Note: the PDK is modified. The flow below ran on IHP SG13G2 with a modified .lib file, in which the cells' delays, pin capacitances and power were randomly rescaled. The results are therefore not those of the original IHP SG13G2. The other PDK files (.lef, .gds, wire RC) are unchanged.

## src/rtl/eth_frame_filter_mc.sv

```systemverilog
// Captures the first FRM_BYTES of each MAC frame and filters on dest MAC/EtherType into a tagged FIFO; 2 cycles from last beat to pkt_valid_o.
// The MAC side is never stalled; a passing frame that finds the FIFO full is dropped and flagged on overflow_o.
module eth_frame_filter_mc #(
  parameter int DATA_BYTES = 4,
  parameter int FRM_BYTES  = 42,
  parameter int N_CH       = 2,
  parameter int DEPTH      = 2,
  parameter int BCAST_EN   = 1,
  localparam int CH_W      = (N_CH > 1) ? $clog2(N_CH) : 1
) (
  input  logic                    clk,
  input  logic                    rst,
  input  logic [47:0]             hw_addr_i,
  input  logic [16*N_CH-1:0]      ethertype_i,
  input  logic [N_CH-1:0]         ch_en_i,
  input  logic [8*DATA_BYTES-1:0] mac_data_i,
  input  logic [DATA_BYTES-1:0]   mac_keep_i,
  input  logic                    mac_valid_i,
  input  logic                    mac_last_i,
  output logic [8*FRM_BYTES-1:0]  pkt_o,
  output logic [CH_W-1:0]         pkt_ch_o,
  output logic                    pkt_valid_o,
  input  logic                    pkt_ready_i,
  output logic [15:0]             cnt_ok_o,
  output logic [15:0]             cnt_drop_o,
  output logic                    overflow_o
);
  localparam int CW = $clog2(FRM_BYTES + DATA_BYTES + 1);
  localparam int PW = (DEPTH > 1) ? $clog2(DEPTH) : 1;
  localparam int OW = $clog2(DEPTH + 1);

  typedef enum logic [1:0] {IDLE = 2'd0, CAPTURE = 2'd1, CHECK = 2'd2} state_t;

  state_t                 state, state_nxt;
  logic [7:0]             frm [FRM_BYTES];
  logic [8*FRM_BYTES-1:0] frm_vec;
  logic [CW-1:0]          byte_cnt, base, beat_n, sum;
  logic                   start, dest_ok, hit, room, pop;
  logic                   enq, drop_chk, drop_short, ovf_nxt;
  logic [CH_W-1:0]        hit_ch;
  logic [47:0]            dest;
  logic [15:0]            etype;
  logic [1:0]             drop_inc;
  logic [16:0]            drop_sum;

  logic                   pend_vld;
  logic [8*FRM_BYTES-1:0] pend_dat;
  logic [CH_W-1:0]        pend_ch;
  logic [8*FRM_BYTES-1:0] mem_dat [DEPTH];
  logic [CH_W-1:0]        mem_ch  [DEPTH];
  logic [PW-1:0]          wr_ptr, rd_ptr;
  logic [OW-1:0]          fifo_cnt;

  function automatic logic [CW-1:0] popcnt(input logic [DATA_BYTES-1:0] k);
    logic [CW-1:0] n;
    n = '0;
    for (int j = 0; j < DATA_BYTES; j++) n = n + {{(CW-1){1'b0}}, k[j]};
    return n;
  endfunction

  // Any beat outside CAPTURE opens a new frame at offset 0.
  assign start  = (state != CAPTURE);
  assign base   = start ? '0 : byte_cnt;
  assign beat_n = popcnt(mac_keep_i);
  assign sum    = base + beat_n;

  always_ff @(posedge clk or posedge rst) begin
    if (rst) begin
      for (int i = 0; i < FRM_BYTES; i++) frm[i] <= '0;
    end else if (mac_valid_i) begin
      for (int i = 0; i < FRM_BYTES; i++) begin
        if (start) frm[i] <= '0;
        for (int j = 0; j < DATA_BYTES; j++)
          if (mac_keep_i[j] && (int'(base) + j == i)) frm[i] <= mac_data_i[8*j +: 8];
      end
    end
  end

  always_comb begin
    frm_vec = '0;
    for (int i = 0; i < FRM_BYTES; i++) frm_vec[8*(FRM_BYTES-1-i) +: 8] = frm[i];
  end

  assign dest    = frm_vec[8*FRM_BYTES-1 -: 48];
  assign etype   = frm_vec[8*FRM_BYTES-97 -: 16];
  assign dest_ok = (dest == hw_addr_i) || ((BCAST_EN != 0) && (&dest));

  // Descending scan so the lowest matching channel wins.
  always_comb begin
    hit    = 1'b0;
    hit_ch = '0;
    for (int k = N_CH - 1; k >= 0; k--) begin
      if (ch_en_i[k] && (ethertype_i[16*k +: 16] == etype)) begin
        hit    = 1'b1;
        hit_ch = CH_W'(k);
      end
    end
  end

  // Occupancy includes the frame waiting in the pending stage.
  assign pop  = pkt_valid_o && pkt_ready_i;
  assign room = (int'(fifo_cnt) + int'(pend_vld) - int'(pop)) < DEPTH;

  always_comb begin
    state_nxt  = state;
    enq        = 1'b0;
    drop_chk   = 1'b0;
    drop_short = 1'b0;
    ovf_nxt    = 1'b0;
    case (state)
      IDLE: begin
        if (mac_valid_i) begin
          state_nxt  = mac_last_i ? IDLE : CAPTURE;
          drop_short = mac_last_i;
        end
      end
      CAPTURE: begin
        if (mac_valid_i && mac_last_i) begin
          if (sum >= CW'(FRM_BYTES)) state_nxt = CHECK;
          else begin
            state_nxt  = IDLE;
            drop_short = 1'b1;
          end
        end
      end
      CHECK: begin
        enq      = dest_ok && hit && room;
        drop_chk = !(dest_ok && hit && room);
        ovf_nxt  = dest_ok && hit && !room;
        state_nxt = IDLE;
        if (mac_valid_i) begin
          state_nxt  = mac_last_i ? IDLE : CAPTURE;
          drop_short = mac_last_i;
        end
      end
      default: state_nxt = IDLE;
    endcase
  end

  assign drop_inc = {1'b0, drop_chk} + {1'b0, drop_short};
  assign drop_sum = {1'b0, cnt_drop_o} + {15'd0, drop_inc};

  always_ff @(posedge clk or posedge rst) begin
    if (rst) begin
      state      <= IDLE;
      byte_cnt   <= '0;
      pend_vld   <= 1'b0;
      pend_dat   <= '0;
      pend_ch    <= '0;
      overflow_o <= 1'b0;
      cnt_ok_o   <= '0;
      cnt_drop_o <= '0;
      wr_ptr     <= '0;
      rd_ptr     <= '0;
      fifo_cnt   <= '0;
    end else begin
      state      <= state_nxt;
      if (mac_valid_i) byte_cnt <= (sum > CW'(FRM_BYTES)) ? CW'(FRM_BYTES) : sum;
      pend_vld   <= enq;
      if (enq) begin
        pend_dat <= frm_vec;
        pend_ch  <= hit_ch;
      end
      overflow_o <= ovf_nxt;
      if (enq && cnt_ok_o != 16'hFFFF) cnt_ok_o <= cnt_ok_o + 16'd1;
      cnt_drop_o <= drop_sum[16] ? 16'hFFFF : drop_sum[15:0];
      if (pend_vld) wr_ptr <= (wr_ptr == PW'(DEPTH - 1)) ? '0 : wr_ptr + PW'(1);
      if (pop)      rd_ptr <= (rd_ptr == PW'(DEPTH - 1)) ? '0 : rd_ptr + PW'(1);
      fifo_cnt   <= fifo_cnt + OW'(pend_vld) - OW'(pop);
    end
  end

  always_ff @(posedge clk) begin
    if (pend_vld) begin
      mem_dat[wr_ptr] <= pend_dat;
      mem_ch[wr_ptr]  <= pend_ch;
    end
  end

  assign pkt_valid_o = (fifo_cnt != '0);
  assign pkt_o       = pkt_valid_o ? mem_dat[rd_ptr] : '0;
  assign pkt_ch_o    = pkt_valid_o ? mem_ch[rd_ptr]  : '0;
endmodule

```

## config.mk

```make
export PLATFORM = ihp-sg13g2
export DESIGN_NAME = eth_frame_filter_mc
export DESIGN_NICKNAME = d
export VERILOG_FILES = /design/src/rtl/eth_frame_filter_mc.sv
export SDC_FILE = /design/constraint.sdc
export NUM_CORES = 2
export LEC_CHECK = 0
export BUFFER_PORTS_ARGS = -buffer_cell sg13g2_buf_2
export CAP_MARGIN = 10
export CORE_UTILIZATION = 48
export CTS_BUF_LIST = sg13g2_buf_2 sg13g2_buf_4 sg13g2_buf_8
export DETAILED_ROUTE_END_ITERATION = 8
export LIB_FILES = /design/modified/sg13g2_stdcell_typ_1p20V_25C.lib
export PLACE_DENSITY = 0.68
export SETUP_SLACK_MARGIN = 0.4
export SYNTH_ARGS = -nofsm -noshare
export SYNTH_HDL_FRONTEND = slang
export SYNTH_SLANG_ARGS = --single-unit
```

## constraint.sdc

```tcl
create_clock -name clk -period 12.55 [get_ports clk]
set_input_delay 1.255 -clock clk [delete_from_list [all_inputs] [get_ports clk]]
set_output_delay 1.255 -clock clk [all_outputs]
set_load 0.02 [all_outputs]
```

## ihp-sg13g2_excerpts/config.mk

```make
# Some lines of ihp-sg13g2/config.mk
# The design's config.mk overrides what is set with ?=.
export DONT_USE_CELLS += \
sg13g2_lgcp_1 \
sg13g2_sighold \
sg13g2_slgcp_1 \
sg13g2_dfrbp_2
export IO_PLACER_V ?= Metal2
export IO_PLACER_H ?= Metal3
export CORE_MARGIN ?= 17.5
export PLACE_DENSITY ?= 0.65
export MIN_ROUTING_LAYER    ?= Metal2
export MAX_ROUTING_LAYER    ?= Metal5
```

## ihp-sg13g2_excerpts/tech.lef

```lef
# Some lines of ihp-sg13g2/lef/sg13g2_tech.lef
LAYER Metal2
  TYPE ROUTING ;
  DIRECTION VERTICAL ;
  PITCH 0.48 ;
  WIDTH 0.20 ;
END Metal2
LAYER Metal3
  TYPE ROUTING ;
  DIRECTION HORIZONTAL ;
  PITCH 0.42 ;
  WIDTH 0.20 ;
END Metal3
LAYER Metal4
  TYPE ROUTING ;
  DIRECTION VERTICAL ;
  PITCH 0.48 ;
  WIDTH 0.20 ;
END Metal4
LAYER Metal5
  TYPE ROUTING ;
  DIRECTION HORIZONTAL ;
  PITCH 0.42 ;
  WIDTH 0.20 ;
END Metal5
# Some lines of ihp-sg13g2/lef/sg13g2_stdcell.lef
SITE CoreSite
  CLASS CORE ;
  SIZE 0.48 BY 3.78 ;
END CoreSite
```

## ihp-sg13g2_excerpts/setRC.tcl

```tcl
# Some lines of ihp-sg13g2/setRC.tcl
# Resistance in kohm and capacitance in pF, per um of wire. Final timing uses extracted values instead.
set_layer_rc -layer Metal2 -resistance 2.53519E-03 -capacitance 1.69121E-04
set_layer_rc -layer Metal3 -resistance 1.54329E-03 -capacitance 1.82832E-04
set_layer_rc -layer Metal4 -resistance 6.31424E-04 -capacitance 1.66454E-04
set_layer_rc -layer Metal5 -resistance 6.84051E-04 -capacitance 8.57431E-05
set_wire_rc -signal -resistance 2.07259E-03 -capacitance 1.73072E-04
set_wire_rc -clock -resistance 2.48603E-03 -capacitance 1.44812E-04
```

## ihp-sg13g2_excerpts/modified/cells.lib

```liberty
/* modified .lib (not the original values) */
/* Excerpt of the modified library that the flow read. It holds, for a selection of cell families,
   the type with the most total area after synthesis. It also covers part of the worst setup path
   after layout. Delay tables are given for some arcs of that path, cut to the rows and columns near
   its slews and loads. The other tables are samples, cut to their first index points. Other cells,
   attributes and tables are omitted. */
/* /design/modified/sg13g2_stdcell_typ_1p20V_25C.lib (modified) */
library (sg13g2_stdcell_typ_1p20V_25C) {
  delay_model : table_lookup;
  capacitive_load_unit (1,pf);
  leakage_power_unit : "1pW";
  time_unit : "1ns";
  voltage_unit : "1V";
  nom_voltage : 1.2;
  power_lut_template (POWER_7x7ds1) {
    variable_1 : input_transition_time;
    variable_2 : total_output_net_capacitance;
  }
  lu_table_template (TIMING_DELAY_7x7ds1) {
    variable_1 : input_net_transition;
    variable_2 : total_output_net_capacitance;
  }
  power_lut_template (passive_POWER_7x1ds1) {
    variable_1 : input_transition_time;
  }
  cell (sg13g2_a21oi_1) {
    area : 9.072;
    pin (Y) {
      direction : "output";
      function : "!((A1*A2)+B1)";
      max_capacitance : 0.3;
      timing () {
        related_pin : "A2";
        timing_sense : negative_unate;
        timing_type : combinational;
        cell_fall (TIMING_DELAY_7x7ds1) {
          index_1 ("0.0186, 0.0966");
          index_2 ("0.001, 0.0234, 0.039");
          values ( \
            "0.0223005, 0.0705039, 0.103149", \
            "0.0369879, 0.0895473, 0.122463" \
          );
        }
      }
    }
    pin (A1) {
      direction : "input";
      capacitance : 0.00310434;
    }
    pin (A2) {
      direction : "input";
      capacitance : 0.00314097;
    }
    pin (B1) {
      direction : "input";
      capacitance : 0.00296464;
    }
  }
  cell (sg13g2_a22oi_1) {
    area : 10.8486;
    cell_leakage_power : 73.5985;
    pin (Y) {
      direction : "output";
      function : "!((A1*A2)+(B1*B2))";
      max_capacitance : 0.3;
      internal_power () {
        related_pin : "B2";
        rise_power (POWER_7x7ds1) {
          index_1 ("0.0186, 0.0966");
          index_2 ("0.001, 0.0234, 0.039");
          values ( \
            "0.0015775, 0.00172646, 0.00171927", \
            "0.00141607, 0.00158862, 0.00162545" \
          );
        }
      }
    }
    pin (A1) {
      direction : "input";
      capacitance : 0.00319672;
    }
    pin (A2) {
      direction : "input";
      capacitance : 0.00318856;
    }
    pin (B1) {
      direction : "input";
      capacitance : 0.00312901;
    }
    pin (B2) {
      direction : "input";
      capacitance : 0.00310585;
    }
  }
  cell (sg13g2_and2_1) {
    area : 9.072;
    cell_leakage_power : 59.1723;
    pin (X) {
      direction : "output";
      function : "(A*B)";
      max_capacitance : 0.3;
      timing () {
        related_pin : "A";
        timing_sense : positive_unate;
        timing_type : combinational;
        cell_rise (TIMING_DELAY_7x7ds1) {
          index_1 ("0.0186, 0.0966, 0.174");
          index_2 ("0.001, 0.0234");
          values ( \
            "0.0364636, 0.0742951", \
            "0.054168, 0.0925348", \
            "0.065786, 0.104607" \
          );
        }
      }
    }
    pin (A) {
      direction : "input";
      capacitance : 0.00213575;
    }
    pin (B) {
      direction : "input";
      capacitance : 0.00213034;
    }
  }
  cell (sg13g2_buf_1) {
    area : 7.2576;
    cell_leakage_power : 51.849;
    pin (X) {
      direction : "output";
      function : "A";
      max_capacitance : 0.3;
      timing () {
        related_pin : "A";
        timing_sense : positive_unate;
        timing_type : combinational;
        cell_rise (TIMING_DELAY_7x7ds1) {
          index_1 ("0.0186, 0.0966, 0.174, 0.3294");
          index_2 ("0.001, 0.0234, 0.039, 0.0648, 0.108");
          values ( \
            "0.0442338, 0.10263, 0.141413, 0.205429, 0.312362", \
            "0.0738471, 0.132813, 0.171659, 0.235574, 0.342671", \
            "0.0923713, 0.151993, 0.190765, 0.254788, 0.361742", \
            "0.118288, 0.180407, 0.219106, 0.282839, 0.389668" \
          );
        }
      }
    }
    pin (A) {
      direction : "input";
      capacitance : 0.00221812;
    }
  }
  cell (sg13g2_buf_2) {
    area : 9.072;
    pin (X) {
      direction : "output";
      function : "A";
      max_capacitance : 0.6;
      timing () {
        related_pin : "A";
        timing_sense : positive_unate;
        timing_type : combinational;
        cell_fall (TIMING_DELAY_7x7ds1) {
          index_1 ("0.0186, 0.0966, 0.174");
          index_2 ("0.001, 0.0468, 0.078");
          values ( \
            "0.0543325, 0.109086, 0.140358", \
            "0.0866225, 0.142533, 0.173881", \
            "0.107852, 0.165457, 0.196942" \
          );
        }
      }
    }
    pin (A) {
      direction : "input";
      capacitance : 0.00256687;
    }
  }
  cell (sg13g2_dfrbpq_1) {
    area : 48.9888;
    cell_leakage_power : 224.627;
    pin (Q) {
      direction : "output";
      function : "IQ";
      max_capacitance : 0.3;
      timing () {
        related_pin : "CLK";
        timing_sense : non_unate;
        timing_type : rising_edge;
        cell_rise (TIMING_DELAY_7x7ds1) {
          index_1 ("0.0186, 0.0966");
          index_2 ("0.0234, 0.039");
          values ( \
            "0.15952, 0.190708", \
            "0.186985, 0.218256" \
          );
        }
      }
    }
    pin (CLK) {
      direction : "input";
      capacitance : 0.00274198;
      internal_power () {
        rise_power (passive_POWER_7x1ds1) {
          index_1 ("0.0186, 0.0966");
          values ( \
            "0.00839557, 0.00810198" \
          );
        }
      }
    }
    pin (D) {
      direction : "input";
      capacitance : 0.00140542;
    }
    pin (RESET_B) {
      direction : "input";
      capacitance : 0.00503579;
    }
    ff (IQ,IQN) {
      clear : "RESET_B'";
      clocked_on : "CLK";
      next_state : "D";
    }
  }
  cell (sg13g2_inv_1) {
    area : 5.4432;
    cell_leakage_power : 25.2013;
    pin (Y) {
      direction : "output";
      function : "!(A)";
      max_capacitance : 0.3;
      timing () {
        related_pin : "A";
        timing_sense : negative_unate;
        timing_type : combinational;
        cell_rise (TIMING_DELAY_7x7ds1) {
          index_1 ("0.0186, 0.0966, 0.174");
          index_2 ("0.001, 0.0234");
          values ( \
            "0.0115162, 0.0475423", \
            "0.0223067, 0.0713322", \
            "0.0276972, 0.0901768" \
          );
        }
      }
    }
    pin (A) {
      direction : "input";
      capacitance : 0.00215059;
    }
  }
  cell (sg13g2_mux2_1) {
    area : 18.144;
    cell_leakage_power : 179.827;
    pin (X) {
      direction : "output";
      function : "(!S*A0)+(S*A1)";
      max_capacitance : 0.3;
      timing () {
        related_pin : "A0";
        timing_sense : positive_unate;
        timing_type : combinational;
        cell_rise (TIMING_DELAY_7x7ds1) {
          index_1 ("0.0186, 0.0966");
          index_2 ("0.001, 0.0234");
          values ( \
            "0.049768, 0.0942547", \
            "0.0721395, 0.116836" \
          );
        }
      }
      internal_power () {
        related_pin : "S";
        rise_power (POWER_7x7ds1) {
          index_1 ("0.0186, 0.0966, 0.174");
          index_2 ("0.001, 0.0234");
          values ( \
            "0.00599067, 0.00624186", \
            "0.00593038, 0.00616884", \
            "0.00590979, 0.00610152" \
          );
        }
      }
    }
    pin (A0) {
      direction : "input";
      capacitance : 0.00236347;
    }
    pin (A1) {
      direction : "input";
      capacitance : 0.00245192;
    }
    pin (S) {
      direction : "input";
      capacitance : 0.00429276;
    }
  }
  cell (sg13g2_nand2_1) {
    area : 7.2576;
    cell_leakage_power : 37.373;
    pin (Y) {
      direction : "output";
      function : "!(A*B)";
      max_capacitance : 0.3;
    }
    pin (A) {
      direction : "input";
      capacitance : 0.00242418;
    }
    pin (B) {
      direction : "input";
      capacitance : 0.00250162;
    }
  }
  cell (sg13g2_nand2b_1) {
    area : 9.072;
    pin (Y) {
      direction : "output";
      function : "!(!A_N*B)";
      max_capacitance : 0.3;
      timing () {
        related_pin : "A_N";
        timing_sense : positive_unate;
        timing_type : combinational;
        cell_rise (TIMING_DELAY_7x7ds1) {
          index_1 ("0.0186, 0.0966, 0.174");
          index_2 ("0.001, 0.0234");
          values ( \
            "0.0421928, 0.095226", \
            "0.0692073, 0.122703", \
            "0.0862448, 0.14023" \
          );
        }
      }
    }
    pin (A_N) {
      direction : "input";
      capacitance : 0.00188343;
    }
    pin (B) {
      direction : "input";
      capacitance : 0.00254131;
    }
  }
  cell (sg13g2_nor2_1) {
    area : 7.2576;
    cell_leakage_power : 31.5109;
    pin (Y) {
      direction : "output";
      function : "!(A+B)";
      max_capacitance : 0.3;
      timing () {
        related_pin : "A";
        timing_sense : negative_unate;
        timing_type : combinational;
        cell_rise (TIMING_DELAY_7x7ds1) {
          index_1 ("0.0186, 0.0966, 0.174");
          index_2 ("0.001, 0.0234, 0.039");
          values ( \
            "0.0285246, 0.117584, 0.178633", \
            "0.0446152, 0.138747, 0.200002", \
            "0.0533582, 0.157213, 0.21925" \
          );
        }
      }
    }
    pin (A) {
      direction : "input";
      capacitance : 0.00218929;
    }
    pin (B) {
      direction : "input";
      capacitance : 0.00210172;
    }
  }
  cell (sg13g2_o21ai_1) {
    area : 9.072;
    cell_leakage_power : 50.656;
    pin (Y) {
      direction : "output";
      function : "!((A1+A2)*B1)";
      max_capacitance : 0.3;
      timing () {
        related_pin : "A1";
        timing_sense : negative_unate;
        timing_type : combinational;
        cell_rise (TIMING_DELAY_7x7ds1) {
          index_1 ("0.0186, 0.0966");
          index_2 ("0.001, 0.0234");
          values ( \
            "0.0407733, 0.136412", \
            "0.0581625, 0.15618" \
          );
        }
      }
    }
    pin (A1) {
      direction : "input";
      capacitance : 0.0030344;
    }
    pin (A2) {
      direction : "input";
      capacitance : 0.00300654;
    }
    pin (B1) {
      direction : "input";
      capacitance : 0.00288867;
    }
  }
  cell (sg13g2_or4_1) {
    area : 14.5152;
    cell_leakage_power : 86.8763;
    pin (X) {
      direction : "output";
      function : "(A+B+C+D)";
      max_capacitance : 0.3;
      timing () {
        related_pin : "A";
        timing_sense : positive_unate;
        timing_type : combinational;
        cell_rise (TIMING_DELAY_7x7ds1) {
          index_1 ("0.0186, 0.0966, 0.174");
          index_2 ("0.001, 0.0234, 0.039");
          values ( \
            "0.0371525, 0.0754551, 0.0997568", \
            "0.0608465, 0.0990649, 0.123375", \
            "0.0772195, 0.116117, 0.140339" \
          );
        }
      }
    }
    pin (A) {
      direction : "input";
      capacitance : 0.00214792;
    }
    pin (B) {
      direction : "input";
      capacitance : 0.00207263;
    }
    pin (C) {
      direction : "input";
      capacitance : 0.00204544;
    }
    pin (D) {
      direction : "input";
      capacitance : 0.0019773;
    }
  }
  cell (sg13g2_tiehi) {
    area : 7.2576;
    cell_leakage_power : 29.033;
    pin (L_HI) {
      direction : "output";
      function : "1";
    }
  }
  cell (sg13g2_xnor2_1) {
    area : 14.5152;
    cell_leakage_power : 149.971;
    pin (Y) {
      direction : "output";
      function : "!(A^B)";
      max_capacitance : 0.3;
      timing () {
        related_pin : "A";
        timing_sense : non_unate;
        timing_type : combinational;
        cell_rise (TIMING_DELAY_7x7ds1) {
          index_1 ("0.0186, 0.0966, 0.174");
          index_2 ("0.001, 0.0234");
          values ( \
            "0.0320937, 0.109985", \
            "0.0483433, 0.128964", \
            "0.0584378, 0.145357" \
          );
        }
      }
    }
    pin (A) {
      direction : "input";
      capacitance : 0.00539692;
    }
    pin (B) {
      direction : "input";
      capacitance : 0.00488478;
    }
  }
}
```

# results with the modified .lib
After elaboration in Yosys (flattened, before gate mapping)
Memories as Yosys holds them, arrays and structs flattened.
Cells that the tools add are included.

operators by class
  add/sub/neg operators = 16
  order comparisons = 3
  equal/unequal tests = 173
  multiplexer cells = 194
  reduce and logical (&&, ||, !) cells = 272

operators with widths
  cell                                                   count
  equality test 32 x 6 -> 1 bit (second input constant)  48
  two-way mux 8 bit                                      169
  equality test 32 x 7 -> 1 bit (second input constant)  27
  equality test 32 x 5 -> 1 bit (second input constant)  24
  equality test 32 x 4 -> 1 bit (second input constant)  12
  two-way mux 336 bit                                    1
  nonzero test 5 bit                                     42
  equality test 32 x 3 -> 1 bit (second input constant)  6
  logical AND 1 bit                                      176
  equality test 6 bit (second input constant)            26
  logical NOT 32 bit                                     4
  equality test 32 x 2 -> 1 bit (second input constant)  3
  AND reduction 2 bit                                    43
  equality test 48 bit                                   1
  equality test 6 x 5 -> 1 bit (second input constant)   8
  AND reduction 48 bit                                   1
  equality test 16 bit                                   2
  equality test 6 x 4 -> 1 bit (second input constant)   4
  equality test 7 x 6 -> 1 bit (second input constant)   3
  adder 16 x 2 -> 17 bit                                 1
  adder 16 x 1 -> 16 bit (second input constant)         1
  two-way mux 1 bit                                      16
  two-way mux 16 bit                                     1
  != test 16 bit (second input constant)                 1
  other kinds (28)                                       38

storage, ports and cells
  bits in registers = 719
  RAM bits = 674
  input bits = 123
  output and inout bits = 371
  word-level logic and storage cells = 713
  memories = 2

memory list
  memory   words  bits a word  read ports  clocked after memory_dff  wr ports  line  text
  mem_dat  2      336          1           0                         1         49    logic [8*FRM_BYTES-1:0] mem_dat [DEPTH];
  mem_ch   2      1            1           0                         1         50    logic [CH_W-1:0] mem_ch [DEPTH];

Longest topological paths before layout
  depth in word-level cells = 11
  gate-level depth with buffers = 16
  mapped depth without buffers = 9

Worst setup path after synthesis
OpenSTA, ideal clock, no wires.

  path kind = input-to-reg
  from = in mac_keep_i[3]
  to = reg cnt_drop_o[11]
  setup time = 0.085 ns
  arrival time = 2.197 ns
  slack = 10.269 ns
  stages on the path = 12
  path buffers = 3
  cells stage by stage = buf_16 -> xnor2_1 -> mux2_1 -> buf_8 -> mux2_1 -> nand3b_1 -> a221oi_1 -> o21ai_1 -> and2_1 -> buf_8 -> nor4_2 -> mux2_1

on the way
  cells in the longest elaborated chain, start to end = 9

ends and longest elaborated chain
  item                                line  text
  from (decl)                         17    input logic [DATA_BYTES-1:0] mac_keep_i,
  adder 3 x 1 -> 4 bit                57    for (int j = 0; j < DATA_BYTES; j++) n = n + {{(CW-1){1'b0}}, k[j]};
  adder 6 x 4 -> 6 bit                65    assign sum = base + beat_n;
  greater-or-equal comparator 6 bit   119   if (sum >= CW'(FRM_BYTES)) state_nxt = CHECK;
  two-way mux 1 bit                   119
  two-way mux 1 bit                   118   if (mac_valid_i && mac_last_i) begin
  one-hot mux 1 bit (2 select lines)  110   case (state)
  adder 1 x 1 -> 2 bit                140   assign drop_inc = {1'b0, drop_chk} + {1'b0, drop_short};
  adder 16 x 2 -> 17 bit              141   assign drop_sum = {1'b0, cnt_drop_o} + {15'd0, drop_inc};
  two-way mux 16 bit                  166   cnt_drop_o <= drop_sum[16] ? 16'hFFFF : drop_sum[15:0];
  to (signal assigned)                166
  to (decl)                           25    output logic [15:0] cnt_drop_o,

No other way between the ends.
A chain may end at the register's enable or synchronous reset.

Worst setup path after layout
  from = reg rd_ptr
  to = out pkt_o[323]

on the way
  cells in the longest elaborated chain, start to end = 2

ends and longest elaborated chain
  item                       line  text
  from (decl)                51    logic [PW-1:0] wr_ptr, rd_ptr;
  from (signal assigned)     168   if (pop) rd_ptr <= (rd_ptr == PW'(DEPTH - 1)) ? '0 : rd_ptr + PW'(1);
  memory read (2 x 336 bit)  --
  two-way mux 336 bit        181   assign pkt_o = pkt_valid_o ? mem_dat[rd_ptr] : '0;
  to (decl)                  20    output logic [8*FRM_BYTES-1:0] pkt_o,

No other way between the ends.

The excerpt's cells in the synthesized netlist
instances and area
  library cell      count  total area (µm²)
  dfrbpq_1          1393   68241.4
  mux2_1            1173   21282.9
  a22oi_1           480    5207.3
  nand2_1           703    5102.1
  a21oi_1           470    4263.8
  buf_1             445    3229.6
  nand2b_1          351    3184.3
  xnor2_1           91     1320.9
  buf_2             143    1297.3
  o21ai_1           136    1233.8
  and2_1            117    1061.4
  nor2_1            119    863.7
  inv_1             127    691.3
  or4_1             19     275.8
  tiehi             1      7.3
  other types (22)  687    9140.9
  total             6455   126403.8

Worst setup path after layout, arc by arc
Loads are pin plus wire capacitance. Wire resistance can move a delay away from a plain table lookup.

launch
  path kind = reg-to-output
  clock arrival at the launching flip-flop = 0.4475 ns

arc by arc
  library cell  timing arc  edges         input wire delay (ns)  input transition (ns)  fanout  load capacitance (pF)  cell delay (ns)
  dfrbpq_1      CLK to Q    rise to rise  0.0000                 0.0288                 8       0.0291                 0.1743
  buf_1         A to X      rise to rise  0.0002                 0.0890                 8       0.0444                 0.1815
  buf_1         A to X      rise to rise  0.0014                 0.1653                 7       0.0262                 0.1566
  buf_1         A to X      rise to rise  0.0006                 0.1011                 6       0.0432                 0.1818
  buf_1         A to X      rise to rise  0.0026                 0.1611                 8       0.0348                 0.1765
  buf_1         A to X      rise to rise  0.0010                 0.1314                 8       0.0309                 0.1598
  buf_1         A to X      rise to rise  0.0006                 0.1175                 7       0.0234                 0.1378
  buf_1         A to X      rise to rise  0.0002                 0.0908                 7       0.0234                 0.1305
  buf_1         A to X      rise to rise  0.0002                 0.0908                 6       0.0230                 0.1294
  buf_1         A to X      rise to rise  0.0004                 0.0897                 7       0.0267                 0.1382
  buf_1         A to X      rise to rise  0.0004                 0.1024                 6       0.0257                 0.1396
  buf_1         A to X      rise to rise  0.0007                 0.0989                 8       0.0289                 0.1467
  buf_1         A to X      rise to rise  0.0006                 0.1102                 5       0.0136                 0.1103
  buf_1         A to X      rise to rise  0.0001                 0.0579                 6       0.0177                 0.1027
  nand2b_1      A_N to Y    rise to rise  0.0001                 0.0711                 1       0.0042                 0.0679
  a21oi_1       A2 to Y     rise to fall  0.0000                 0.0263                 1       0.0070                 0.0368
  buf_2         A to X      fall to fall  0.0001                 0.0302                 1       0.0228                 0.0850

end of the path
  arrival time = 2.7125 ns
  data required time = 11.2950 ns
  slack = 8.5825 ns

# results with the modified .lib
==> results.yml <==
status:
  status: "finished with violations"
  failed_checks: "fanout limit"
finish:
  finalNetCount: 8060
  stdcell_count: 7958
  mostFrequentLayoutCells: "dfrbpq_1 (1393), mux2_1 (1173), buf_1 (882)"
  final_layout_size_suffix_gt1_share_pct: 9.688
  area_delta_synth_final_pct: 10.72
  layout_commonest_cell: "dfrbpq_1"
  num_antenna_cells: 0
clocking:
  cts.repair.resized: 0
  clkSinkCount: 1393
  cts_hold_buffers: 0
  cts_htree_levels: 5
  ctsLongestPathBuffers: 4
  clkTransAtPathRegs_ns: 0.03
  cts_buffers: 225
  postCtsSetupBuffers: 0
  cts-root-buf: "buf_8"
  clk_latency_ns: 0.46
  cts_tree: "built"
setup_path:
  reg2reg_depth: 11
  crit_required_ns: 11.29
  arrival_ns: 2.71
  worstSetupEndpointType: "primary output"
  rr_endpoint: "mem_dat[1][180]"
  crit_type: "register to primary output"
  startpoint_type: "register"
  r2r_setup_slack_ns: 9.94
  path_max_fanout: 8
  reg2reg_from: "pend_vld"
drt:
  drt_iter0_markers: 3897
  wl_per_cell_um: 34.83
  post-route-drc-count: 0
  antenna_left: 0
  drt_pass1_iterations: 7
  vias: 51640
  vias_per_cell: 6.489
  drt-total-wl_um: 277200
die:
  core-area_mm2: 0.2616
  start_util_pct: 48.33
  dieArea_mm2: 0.3005
  taps: 0
  num_rows: 135
  die_width_um: 548.2
  fp.dieH_um: 548.2
  pin_count: 494
hold_path:
  min-delay-start: "frm[218]"
  min_path_type: "register to register"
  min_path_cells: 2
  min_to: "frm[218]"
global_routing:
  grt_pass1_vias: 53200
  antenna_found_initial: 0
  overflow: 0
  grt.total_usage_pct: 11.53
  grt_max_degree: 17
  grt_pass1_wl_um: 408500
flow_run:
  max_cap_viol_count: 0
pwr:
  power.density_mw_per_mm2: 53.79
  p_leak_uw: 4.182
  total_power_uw: 7529
  vdd_ir_drop_max_mv: 1.384
yosys:
  yosysSeqAreaShare_pct: 53.99
  ys_warn_count: 1
  synth.distinct_cells: 37
  synth_seq_cells: 1393
  syn-instance-count: 6455
  syn_area_mm2: 0.1264
  syn_area_per_cell_um2: 19.59
placement:
  hpwlAfterDp_um: 221300
  place_congestion: 0.5560
  dp.cells: 7710
  port-buffer-count: 493
timing:
  finalCritPeriodShare_pct: 31.61
  final_hold_viol_count: 0
  fin_crit_ns: 3.967
  finalClockSkew_ns: 0.04056
  drv_fanout: 1
  slew_headroom_pct: 83.59
  fmax_mhz: 252.0
  rsz0062_at_grt: "false"
  setup_viol: 0
  slew_violations: 0
  max_slew.worst_pin.slew_ns: 0.4116
  setup_tns_ns: 0
==> report_power, final <==
group	switching, uW	total, uW	internal [uW]
clock network	1110	2200	1080
logic	389	558	169
registers	104	4770	4670
total	1600	7530	5920
==> cell usage after synthesis (all sizes together) <==
| cell type | count | area [um2] |
|---|---|---|
| tiehi | 1 | 7.258 |
| xor2 | 16 | 232.2 |
| and4 | 6 | 87.09 |
| nor2 | 122 | 896.3 |
| a221oi | 96 | 1393 |
| and3 | 8 | 101.6 |
| o21ai | 136 | 1234 |
| nor2b | 8 | 72.58 |
| xnor2 | 91 | 1321 |
| a22oi | 480 | 5207 |
| or2 | 9 | 81.65 |
| nand3b | 7 | 88.91 |
| nor4 | 25 | 326.6 |
| nand2 | 709 | 5167 |
| dfrbpq | 1393 | 68240 |
| a21oi | 471 | 4278 |
| inv | 127 | 691.3 |
| and2 | 117 | 1061 |
| a21o | 89 | 1130 |
| nand4 | 45 | 489.9 |
| nor3 | 71 | 745.7 |
| nand2b | 351 | 3184 |
| or4 | 19 | 275.8 |
| buf | 793 | 7960 |
| nand3 | 89 | 807.4 |
| or3 | 3 | 38.10 |
| mux2 | 1173 | 21280 |
==> area by class of cell <==
class / count / area, um2
multi-input cells: 4141 / 49520
inverters: 127 / 691.3
clock buffers: 245 / 5721
flip-flops and latches: 1393 / 68240
repair buffers: 1375 / 10870
fillers: 14000 / 121600
tie cells: 674 / 4892
clock inverters: 3 / 36.29
==> cell families (layout without fill, tap and decap cells) <==
| family | Yosys count | count (layout) | share of synthesized area (%) |
|---|---|---|---|
| compound gates | 1272 | 1272 | 10.48 |
| xor+xnor | 107 | 107 | 1.229 |
| buf+inv | 920 | 1750 | 6.844 |
| flops | 1393 | 1393 | 53.99 |
| mux | 1173 | 1173 | 16.84 |
| other cells | 1 | 674 | 0.005742 |
| simple gates | 1589 | 1589 | 10.62 |
==> critical path, cell delays in order, from the launching register on <==
cell      delay (ns)
dfrbpq_1        0.17
buf_1           0.18
buf_1           0.16
buf_1           0.18
buf_1           0.18
buf_1           0.16
buf_1           0.14
buf_1           0.13
buf_1           0.13
buf_1           0.14
buf_1           0.14
buf_1           0.15
buf_1           0.11
buf_1           0.10
nand2b_1        0.07
a21oi_1         0.04
buf_2           0.09
==> through the flow <==
stage	hold slack, ns	area, um2	utilization [%]	worst slack, ns
after floorplan	0.1760	131300	-	4.748
after global placement	0.1827	134200	51.31	8.956
after global routing	0.07774	140000	53.51	8.150
after detailed placement	0.1868	134200	51.31	8.857
final	0.1937	140000	53.51	8.583
after CTS	0.1897	140000	53.51	8.452
==> registers in the layout (all words and copies together), names as in the netlist <==
name,flops
cnt_drop_o,16
pend_ch,1
pend_dat,336
state,2
dest,48
mem_dat,672
etype,16
overflow_o,1
mem_ch,2
cnt_ok_o,16
wr_ptr,1
rd_ptr,1
pend_vld,1
frm,272
fifo_cnt,2
byte_cnt,6
==> worst max path at each step <==
stage,slack (ns),cells past startpoint,start,endpoint
2_1_floorplan,4.75,1,rst,byte_cnt[0]
3_3_place_gp,8.96,15,hw_addr_i[42],pend_dat[83]
3_5_place_dp,8.86,15,hw_addr_i[42],pend_dat[84]
4_1_cts,8.45,16,rd_ptr,pkt_o[323]
5_1_grt,8.15,16,rd_ptr,pkt_o[322]
6_report,8.58,16,rd_ptr,pkt_o[323]
==> layer usage <==
layer | vias to the layer above | global-route usage (%) | wire length, um
Metal1 | 25890 | - | -
Metal2 | 23770 | 25.60 | 128400
Metal3 | 1845 | 20.33 | 134300
Metal4 | 132 | 0.5482 | 13350
Metal5 | - | 0.04026 | 1073
Note: power is estimated with default switching activity, not from simulation.
